[config.mk]
export PLATFORM = asap7
export DESIGN_NAME = dmem_responder
export DESIGN_NICKNAME = d
export VERILOG_FILES = /design/src/rtl/dmem_pkg.sv /design/src/rtl/dmem_write_buffer.sv /design/src/rtl/dmem_responder.sv
export SDC_FILE = /design/constraint.sdc
export NUM_CORES = 2
export LEC_CHECK = 0
export BUFFER_PORTS_ARGS = -buffer_cell BUFx4_ASAP7_75t_R
export CAP_MARGIN = 20
export CORE_MARGIN = 1
export CORE_UTILIZATION = 50
export CORNER = WC
export DETAILED_ROUTE_END_ITERATION = 8
export GPL_TIMING_DRIVEN = 0
export HOLD_SLACK_MARGIN = 12.0
export PLACE_DENSITY = 0.7
export SLEW_MARGIN = 10
export SYNTH_ARGS = -nofsm -noshare
export SYNTH_HDL_FRONTEND = slang
export SYNTH_HIERARCHICAL = 1
export SYNTH_MINIMUM_KEEP_SIZE = 0
export SYNTH_SLANG_ARGS = --single-unit
[constraint.sdc]
# times in ps, capacitances in fF
create_clock -name clk -period 1260 [get_ports clk]
set_clock_uncertainty 20 [all_clocks]
set_input_delay 252 -clock clk [delete_from_list [all_inputs] [get_ports clk]]
set_output_delay 252 -clock clk [all_outputs]
set_load 1 [all_outputs]
[src/rtl/dmem_pkg.sv]
// dmem_pkg: shared types and helpers for the data-memory responder.
//   WORD_W        data word width (64)
//   BYTE_OFF      byte-offset bits inside a doubleword (3)
//   idx_t         word index carried through the write buffer (upper bits
//                 stay zero; only the low log2(DEPTH) bits are used)
//   wb_entry_t    write-buffer entry {index, data}
//   addr_to_index byte address -> word index, wrapped modulo DEPTH
package dmem_pkg;
  localparam int WORD_W    = 64;
  localparam int BYTE_OFF  = 3;
  localparam int IDX_MAX_W = WORD_W - BYTE_OFF;

  typedef logic [IDX_MAX_W-1:0] idx_t;

  typedef struct packed {
    idx_t              index;
    logic [WORD_W-1:0] data;
  } wb_entry_t;

  function automatic idx_t addr_to_index(input logic [WORD_W-1:0] addr,
                                         input int unsigned       idx_w);
    idx_t mask;
    mask = (idx_t'(1) << idx_w) - idx_t'(1);
    return idx_t'(addr >> BYTE_OFF) & mask;
  endfunction
endpackage

[src/rtl/dmem_write_buffer.sv]
// dmem_write_buffer: posted-write FIFO with youngest-first lookup.
// Ports:
//   clk, rst          clock, asynchronous active-low reset
//   push, push_entry  enqueue an entry at posedge
//   pop, pop_entry    dequeue the oldest entry at posedge (pop_entry is the
//                     current head, valid whenever count > 0)
//   count             occupancy, 0..WB_DEPTH
//   lookup_index      index to search for
//   hit, hit_data     youngest valid entry matching lookup_index
// Push and pop may happen on the same edge, including when full.
module dmem_write_buffer
  import dmem_pkg::*;
#(
  parameter int  WB_DEPTH = 4,
  localparam int PTR_W    = $clog2(WB_DEPTH),
  localparam int CNT_W    = PTR_W + 1
) (
  input  logic              clk,
  input  logic              rst,
  input  logic              push,
  input  wb_entry_t         push_entry,
  input  logic              pop,
  output wb_entry_t         pop_entry,
  output logic [CNT_W-1:0]  count,
  input  idx_t              lookup_index,
  output logic              hit,
  output logic [WORD_W-1:0] hit_data
);

  wb_entry_t        entries [WB_DEPTH];
  logic [PTR_W-1:0] rd_ptr;
  logic [PTR_W-1:0] wr_ptr;

  // Entry storage needs no reset: validity is derived from count.
  always_ff @(posedge clk) begin
    if (push) entries[wr_ptr] <= push_entry;
  end

  always_ff @(posedge clk or negedge rst) begin
    if (!rst) begin
      rd_ptr <= '0;
      wr_ptr <= '0;
      count  <= '0;
    end else begin
      if (push) wr_ptr <= wr_ptr + 1'b1;
      if (pop)  rd_ptr <= rd_ptr + 1'b1;
      case ({push, pop})
        2'b10:   count <= count + 1'b1;
        2'b01:   count <= count - 1'b1;
        default: count <= count;
      endcase
    end
  end

  assign pop_entry = entries[rd_ptr];

  // Walk oldest to youngest so the last match wins.
  always_comb begin
    logic [PTR_W-1:0] pos;
    hit      = 1'b0;
    hit_data = '0;
    pos      = '0;
    for (int k = 0; k < WB_DEPTH; k++) begin
      pos = rd_ptr + PTR_W'(k);
      if ((CNT_W'(k) < count) && (entries[pos].index == lookup_index)) begin
        hit      = 1'b1;
        hit_data = entries[pos].data;
      end
    end
  end

endmodule

[src/rtl/dmem_responder.sv]
// dmem_responder: zero-latency data memory with a posted write buffer.
// Optional build macro: DMEM_STATS_EN adds rd_cnt/wr_cnt/fwd_cnt counters.
// Ports:
//   clk, rst        clock, asynchronous active-low reset
//   memAddr         byte address (index = memAddr[log2(DEPTH)+2:3])
//   memWriteData    store data
//   MemWrite        store strobe, sampled at posedge
//   MemRead         load strobe
//   memReadData     combinational load data (buffer forwarding, then array)
//   flush           drain request
//   wb_count        write-buffer occupancy
//   wb_empty        wb_count == 0
//   mem_misaligned  sticky misaligned-access flag
//   proto_err       sticky MemRead && MemWrite flag
//   rd_cnt, wr_cnt, fwd_cnt  (DMEM_STATS_EN only) access counters
module dmem_responder
  import dmem_pkg::*;
#(
  parameter int  DEPTH    = 32,
  parameter int  WB_DEPTH = 4,
  localparam int IDX_W    = $clog2(DEPTH),
  localparam int CNT_W    = $clog2(WB_DEPTH) + 1
) (
  input  logic              clk,
  input  logic              rst,
  input  logic [WORD_W-1:0] memAddr,
  input  logic [WORD_W-1:0] memWriteData,
  input  logic              MemWrite,
  input  logic              MemRead,
  output logic [WORD_W-1:0] memReadData,
  input  logic              flush,
  output logic [CNT_W-1:0]  wb_count,
  output logic              wb_empty,
  output logic              mem_misaligned,
  output logic              proto_err
`ifdef DMEM_STATS_EN
  ,
  output logic [31:0]       rd_cnt,
  output logic [31:0]       wr_cnt,
  output logic [31:0]       fwd_cnt
`endif
);

  logic [WORD_W-1:0] mem_array [DEPTH];

  idx_t              index;
  logic              aligned;
  logic              push;
  logic              pop;
  logic              full;
  logic              bad_access;
  logic              hit;
  logic [WORD_W-1:0] hit_data;
  wb_entry_t         push_entry;
  wb_entry_t         pop_entry;

  assign index      = addr_to_index(memAddr, IDX_W);
  assign aligned    = (memAddr[BYTE_OFF-1:0] == '0);
  assign push       = MemWrite && aligned;
  assign full       = (wb_count == CNT_W'(WB_DEPTH));
  assign bad_access = ((MemRead || MemWrite) && !aligned) || (MemRead && MemWrite);
  assign push_entry = '{index: index, data: memWriteData};
  assign wb_empty   = (wb_count == '0);

  // Normal drain: no read in progress and either flushing or full.
  // A simultaneous read+write on a full buffer returns 0 rather than array
  // data, so the head is retired anyway to keep the posted write lossless.
  assign pop = (wb_count != '0) &&
               ((!MemRead && (flush || full)) || (full && push));

  dmem_write_buffer #(.WB_DEPTH(WB_DEPTH)) u_wb (
    .clk          (clk),
    .rst          (rst),
    .push         (push),
    .push_entry   (push_entry),
    .pop          (pop),
    .pop_entry    (pop_entry),
    .count        (wb_count),
    .lookup_index (index),
    .hit          (hit),
    .hit_data     (hit_data)
  );

  always_comb begin
    memReadData = hit ? hit_data : mem_array[index[IDX_W-1:0]];
    if (bad_access) memReadData = '0;
  end

  always_ff @(posedge clk or negedge rst) begin
    if (!rst) begin
      for (int i = 0; i < DEPTH; i++) mem_array[i] <= '0;
    end else if (pop) begin
      mem_array[pop_entry.index[IDX_W-1:0]] <= pop_entry.data;
    end
  end

  always_ff @(posedge clk or negedge rst) begin
    if (!rst) begin
      mem_misaligned <= 1'b0;
      proto_err      <= 1'b0;
    end else begin
      if ((MemRead || MemWrite) && !aligned) mem_misaligned <= 1'b1;
      if (MemRead && MemWrite)               proto_err      <= 1'b1;
    end
  end

`ifdef DMEM_STATS_EN
  logic rd_ok;
  assign rd_ok = MemRead && !MemWrite && aligned;

  always_ff @(posedge clk or negedge rst) begin
    if (!rst) begin
      rd_cnt  <= '0;
      wr_cnt  <= '0;
      fwd_cnt <= '0;
    end else begin
      if (rd_ok)        rd_cnt  <= rd_cnt + 1'b1;
      if (push)         wr_cnt  <= wr_cnt + 1'b1;
      if (rd_ok && hit) fwd_cnt <= fwd_cnt + 1'b1;
    end
  end
`endif

endmodule

# After elaboration in Yosys (flattened, before gate mapping)
# Memories as Yosys holds them, arrays and structs flattened.
# Cells that the tools add are included.
# op_classes
n_addsub,6
magnitude_cmp,7
n_eq_ne,7
muxes,19
n_bitwise,2
n_reduce_logical,21
# op_table
op,count
bitwise mux 2048 bit,1
two-way mux 64 bit,9
binary-select mux 64 bit (select 5 bit),1
demux 64 bit (select 5 bit),1
equality test 61 x 5 -> 1 bit,4
>= comparator 6 bit (second input constant),2
NOT 5 -> 6 bit,2
logical AND 1 bit,11
zero test 3 bit,2
less-than comparator 1 x 3 -> 1 bit (first input constant),2
less-than comparator 2 x 3 -> 1 bit (first input constant),2
less-than comparator 6 x 1 -> 1 bit (second input constant),1
two-way mux 1 bit,6
case mux 3 bit (2 select lines),1
adder 2 x 1 -> 2 bit (second input constant),2
adder 2 bit (second input constant),2
logical OR 1 bit,4
adder 3 x 1 -> 3 bit (second input constant),1
equality test 3 bit (second input constant),1
nonzero test 3 bit,1
subtractor 3 x 1 -> 3 bit (second input constant),1
equality test 2 x 1 -> 1 bit (second input constant),1
equality test 2 bit (second input constant),1
zero test 1 bit,2
nonzero test 2 bit,1
# word_totals
ff_bits,2057
mem_bits_rw,276
inputBits,133
output_inout_bits,70
word_cells,100
n_memories,1
# mem_list
memory,words,width,read_ports,rd_ports_with_merged_regs,write_ports,line_no,source
u_wb.entries,4,69,4,0,1,dmem_write_buffer.sv:30,wb_entry_t entries [WB_DEPTH];

# Longest topological paths before layout
# An unclocked memory read counts as a cell.
# logic_depth
word_depth,9
ltp_mapped,22
ltp_nobuf,15

# By module
# Netlist, hierarchy kept.
# by_module_without_submodules
mod,instances,cells_per_inst,area_per_inst_um2,seq_area_each_um2
dmem_responder,1,10887,1551.793,777.114
dmem_write_buffer,1,5101,592.123,148.454

# Least setup slack after synthesis
# Ideal clock, no wire load.
# synth_timing
kind,in2out
start,in memAddr[5]
end,out memReadData[55]
arrival_time_ps,1090.9
t_required_ps,988.0
slack_ps,-102.9
cell_stages,18
path_buffers,5
cell_sequence,BUFx2 INVx1 XNOR2x2 OA21x2 OR4x1 OR5x1 OR5x1 OR2x2 OA31x2 BUFx6f BUFx3 NAND3x1 INVx1 NAND2x1 BUFx2 BUFx2 AO21x1 AND3x1
# synth_between
elab_chain_len,8
elab_cells_between_ends,22
cone_classes,eq/ne (4); mux (13); bitwise (1); reduce/logical (4)
# synth_rtl
item,line_no,source
start: declaration,dmem_responder.sv:26,"input logic [WORD_W-1:0] memAddr,"
equality test 61 x 5 -> 1 bit,dmem_write_buffer.sv:65,if ((CNT_W'(k) < count) && (entries[pos].index == lookup_index)) begin
logical AND 1 bit,dmem_write_buffer.sv:65,
two-way mux 1 bit (3 in series),dmem_write_buffer.sv:65,
two-way mux 1 bit (*),dmem_write_buffer.sv:65,
named net hit,dmem_responder.sv:52,logic hit;
two-way mux 64 bit (*),dmem_responder.sv:85,memReadData = hit ? hit_data : mem_array[index[IDX_W-1:0]];
two-way mux 64 bit (*),dmem_responder.sv:86,if (bad_access) memReadData = '0;
end: declaration,dmem_responder.sv:30,"output logic [WORD_W-1:0] memReadData,"
# The timed path passes the listed nets; every way through them passes the cells marked *. The select of a mux whose other input is x is not followed.

# Worst setup path after layout
# layout_timing
start,reg u_wb.rd_ptr[1]
end,out memReadData[51]
# layout_between
elab_chain_len,9
elab_cells_between_ends,22
cone_classes,add/sub (3); eq/ne (4); mux (10); reduce/logical (4); memory (1)
# layout_rtl
item,line_no,source
start: declaration,dmem_write_buffer.sv:31,logic [PTR_W-1:0] rd_ptr;
start signal: assignment,dmem_write_buffer.sv:46,if (pop) rd_ptr <= rd_ptr + 1'b1;
adder 2 x 1 -> 2 bit or memory read (4 x 69 bit) (tied branches),n/a,
memory read (4 x 69 bit) (*),n/a,
equality test 61 x 5 -> 1 bit or logical AND 1 bit (tied branches),dmem_write_buffer.sv:65,
logical AND 1 bit or two-way mux 1 bit (tied branches),dmem_write_buffer.sv:65,
two-way mux 1 bit (2 in series),dmem_write_buffer.sv:65,
two-way mux 1 bit (*),dmem_write_buffer.sv:65,
named net hit,dmem_responder.sv:52,
two-way mux 64 bit (*),dmem_responder.sv:85,
two-way mux 64 bit (*),dmem_responder.sv:86,
# The timed path passes the listed nets; every way through them passes the cells marked *.

==> results.yml <==
setup_path:
  reg2reg_depth: 18
  slowest_stage: "DFFASRHQNx1"
  cp-startpoint: "u_wb/rd_ptr[1]"
  timing.rr.end: "mem_array[1790]"
  crit_type: "reg2out"
  regToRegSetupSlack_ps: -48
  worstPathMaxFanout: 10
  path_cells: "INVx1 -> BUFx6f -> BUFx4f -> BUFx2 -> NOR2x1 -> AO21x1 -> XNOR2x2 -> OR4x1 -> OR5x1 -> OR3x1 -> OA31x2 -> BUFx12f -> BUFx12f -> NAND3x2 -> INVx5 -> AND2x4 -> AND2x6 -> BUFx12f -> AND3x1 -> AO221x1 -> BUFx4f"
  regToRegStartpoint: "u_wb/rd_ptr[1]"
  worstSetupStartpointType: "flop"
  cp-end-kind: "output port"
  cpMostUsedCell: "BUFx12f"
  crit_required_ps: 988
  critPathArrivalTime_ps: 1371
  cpPeakStageDelay_ps: 110
floorplanning:
  fp.dieH_um: 67.4
  rows: 241
  core-area_um2: 4250
  start_util_pct: 50.3
  dieArea_um2: 4540
  die_width_um: 67.4
  ios: 203
place:
  dp.final_hpwl_mm: 77.3
  gp_congestion: 0.857
  io_buffers: 146
  place_area_um2: 2300
  pre_cts_ws_ps: -508
cts:
  h-tree-depth: 4
  cts_hold_buf: 0
  cts_buffer_depth: 4
  cts_buffers: 152
  cts_tree: "built"
  clock-sinks: 2557
  cts_root_buffer: "BUFx16f"
  insertion_delay_ps: 185
  cts.reportedPaths.clkPinSlew_ps: 21
sta:
  worst_pin_slew_ps: 289
  finalCritPeriodShare_pct: 130
  fmax_ghz: 0.609
  hold-worst-slack_ps: 61.2
  rsz0062_at_grt: "true"
  fin_ws_ps: -383
  drv_slew: 0
  setup-violations-final: 1033
  fin_crit_ps: 1643
  fin_setup_tns_ps: -39422
  slew_headroom_pct: 9.83
  hold_violations: 0
drt:
  wl_mm: 112
  wl_per_cell_um: 5.68
  antenna_left: 0
  drt_iter0_drc: 8581
  drc: 0
  avgViaCountPerCell: 10.2
  firstDrtPassIters: 8
  vias: 200000
cells_and_area:
  nNetsFinal: 18900
  fill_cells: 22700
  antenna_cells: 0
  drive_gt1_share_pct: 29.4
  final_area_um2: 2410
  register_area_um2: 926
  multi_input_area_um2: 1040
  syn_to_final_growth_pct: 12.7
power:
  power_leakage_nw: 26000
  ir_worst_vdd_v: 0.00206
  cellPowerDensity_nw_per_um2: 4460
  finalPower_mw: 10.7
synth:
  syn-cell-area_um2: 2140
  synth_warnings: 33
  syn_inst: 15900
  avgSynthCellArea_um2: 0.134
global_route:
  grt_overflow: 0
  grt_max_degree: 85
  grt_pass1_wl_mm: 138
  grt_use_total_pct: 28.0
  grt_pass1_vias: 151000
status:
  status: "finished, violations left"
  violations: "setup timing"
run:
  maxCapViolCount: 0
min_path:
  hold_class: "in2async"
[layer usage]
layer | vias up | part of all wire [%] | wire length [um] | GRT usage, %
M3 | 29500 | 41 | 45400 | 49.1
M6 | 148 | 2.2 | 2450 | 2.26
M4 | 6998 | 25 | 27600 | 25.0
M5 | 1592 | 10 | 11400 | 16.4
M1 | 57500 | - | - | -
M7 | - | 0.49 | 545 | 0.829
M2 | 104000 | 22 | 24200 | 48.3
[report_power, final]
| part | internal, mW | leakage, nW | switching [mW] |
|---|---|---|---|
| Sequential | 2.95 | 6590 | 0.617 |
| Combinational | 2.29 | 17500 | 2.99 |
| Clock | 1.11 | 1830 | 0.752 |
[flip-flops by register name (all words and copies together), names as in the netlist]
name and count:
u_wb/rd_ptr 2, mem_misaligned 1, proto_err 1, mem_array 2048, u_wb/wr_ptr 2, u_wb/count 3, u_wb/entries 500
[worst max-delay path by stage]
stage                       to  slack, ps  depth (start not counted)
2_1_floorplan  memReadData[40]        0.6                         18
3_3_place_gp    mem_array[302]      -2964                          1
3_5_place_dp   memReadData[61]       -508                         21
4_1_cts        memReadData[46]       -364                         22
5_1_grt        memReadData[52]       -365                         23
6_report       memReadData[51]       -383                         21
[stage by stage]
stage | util, % | instances
CTS | 56.6 | 19600
floorplan | - | 18400
global placement | 53.7 | 19300
finish | 56.7 | 19600
global route | 56.7 | 19600
detailed placement | 54.0 | 19300
[timing repair]
action	CTS	global route
setup buffers	70	11
pin swaps	82	44
setup endpoints to repair	2112	595
gates resized for setup	602	122
gates cloned	7	2
[final cells by class]
cell class | count | share of cell area (%)
timing repair buffer | 261 | 1.71
clock buffer | 225 | 3.25
sequential | 2557 | 38.4
multi-input combinational | 10600 | 43.1
buffer | 1564 | 5.74
tap | 725 | 0.877
inverter | 1160 | 2.11
tie | 2486 | 4.51
clock inverter | 51 | 0.291
[cell usage in the layout (no fill, tap or decap), drive strengths merged, types with 12 or more instances in the layout]
master / count
AO22: 54
OR2: 50
OAI22: 31
AND3: 120
OA33: 168
AOI211: 23
AO222: 12
OA21: 256
AND5: 69
OAI21: 77
AND2: 1462
AO21: 3113
DFFHQN: 500
AO221: 141
AND4: 162
TIELO: 429
NAND2: 1274
OR4: 63
OR3: 130
BUF: 2050
AOI21: 185
INV: 1202
AO31: 64
DFFASRHQN: 2057
AOI221: 16
XNOR2: 94
TIEHI: 2057
AOI22: 29
NOR3: 16
AO32: 101
NOR2: 1618
OR5: 18
OA211: 1223
[critical path, delay by kind of cell, from the launching register on]
family,cells,cell delay [ps]
and+or+nand+nor,8,418
AOI/OAI and AO/OA,3,160
xor gates and xnor gates,1,40
DFF,1,110
buffers and inverters,9,413
No activity file was read; power rests on OpenSTA's default activity.
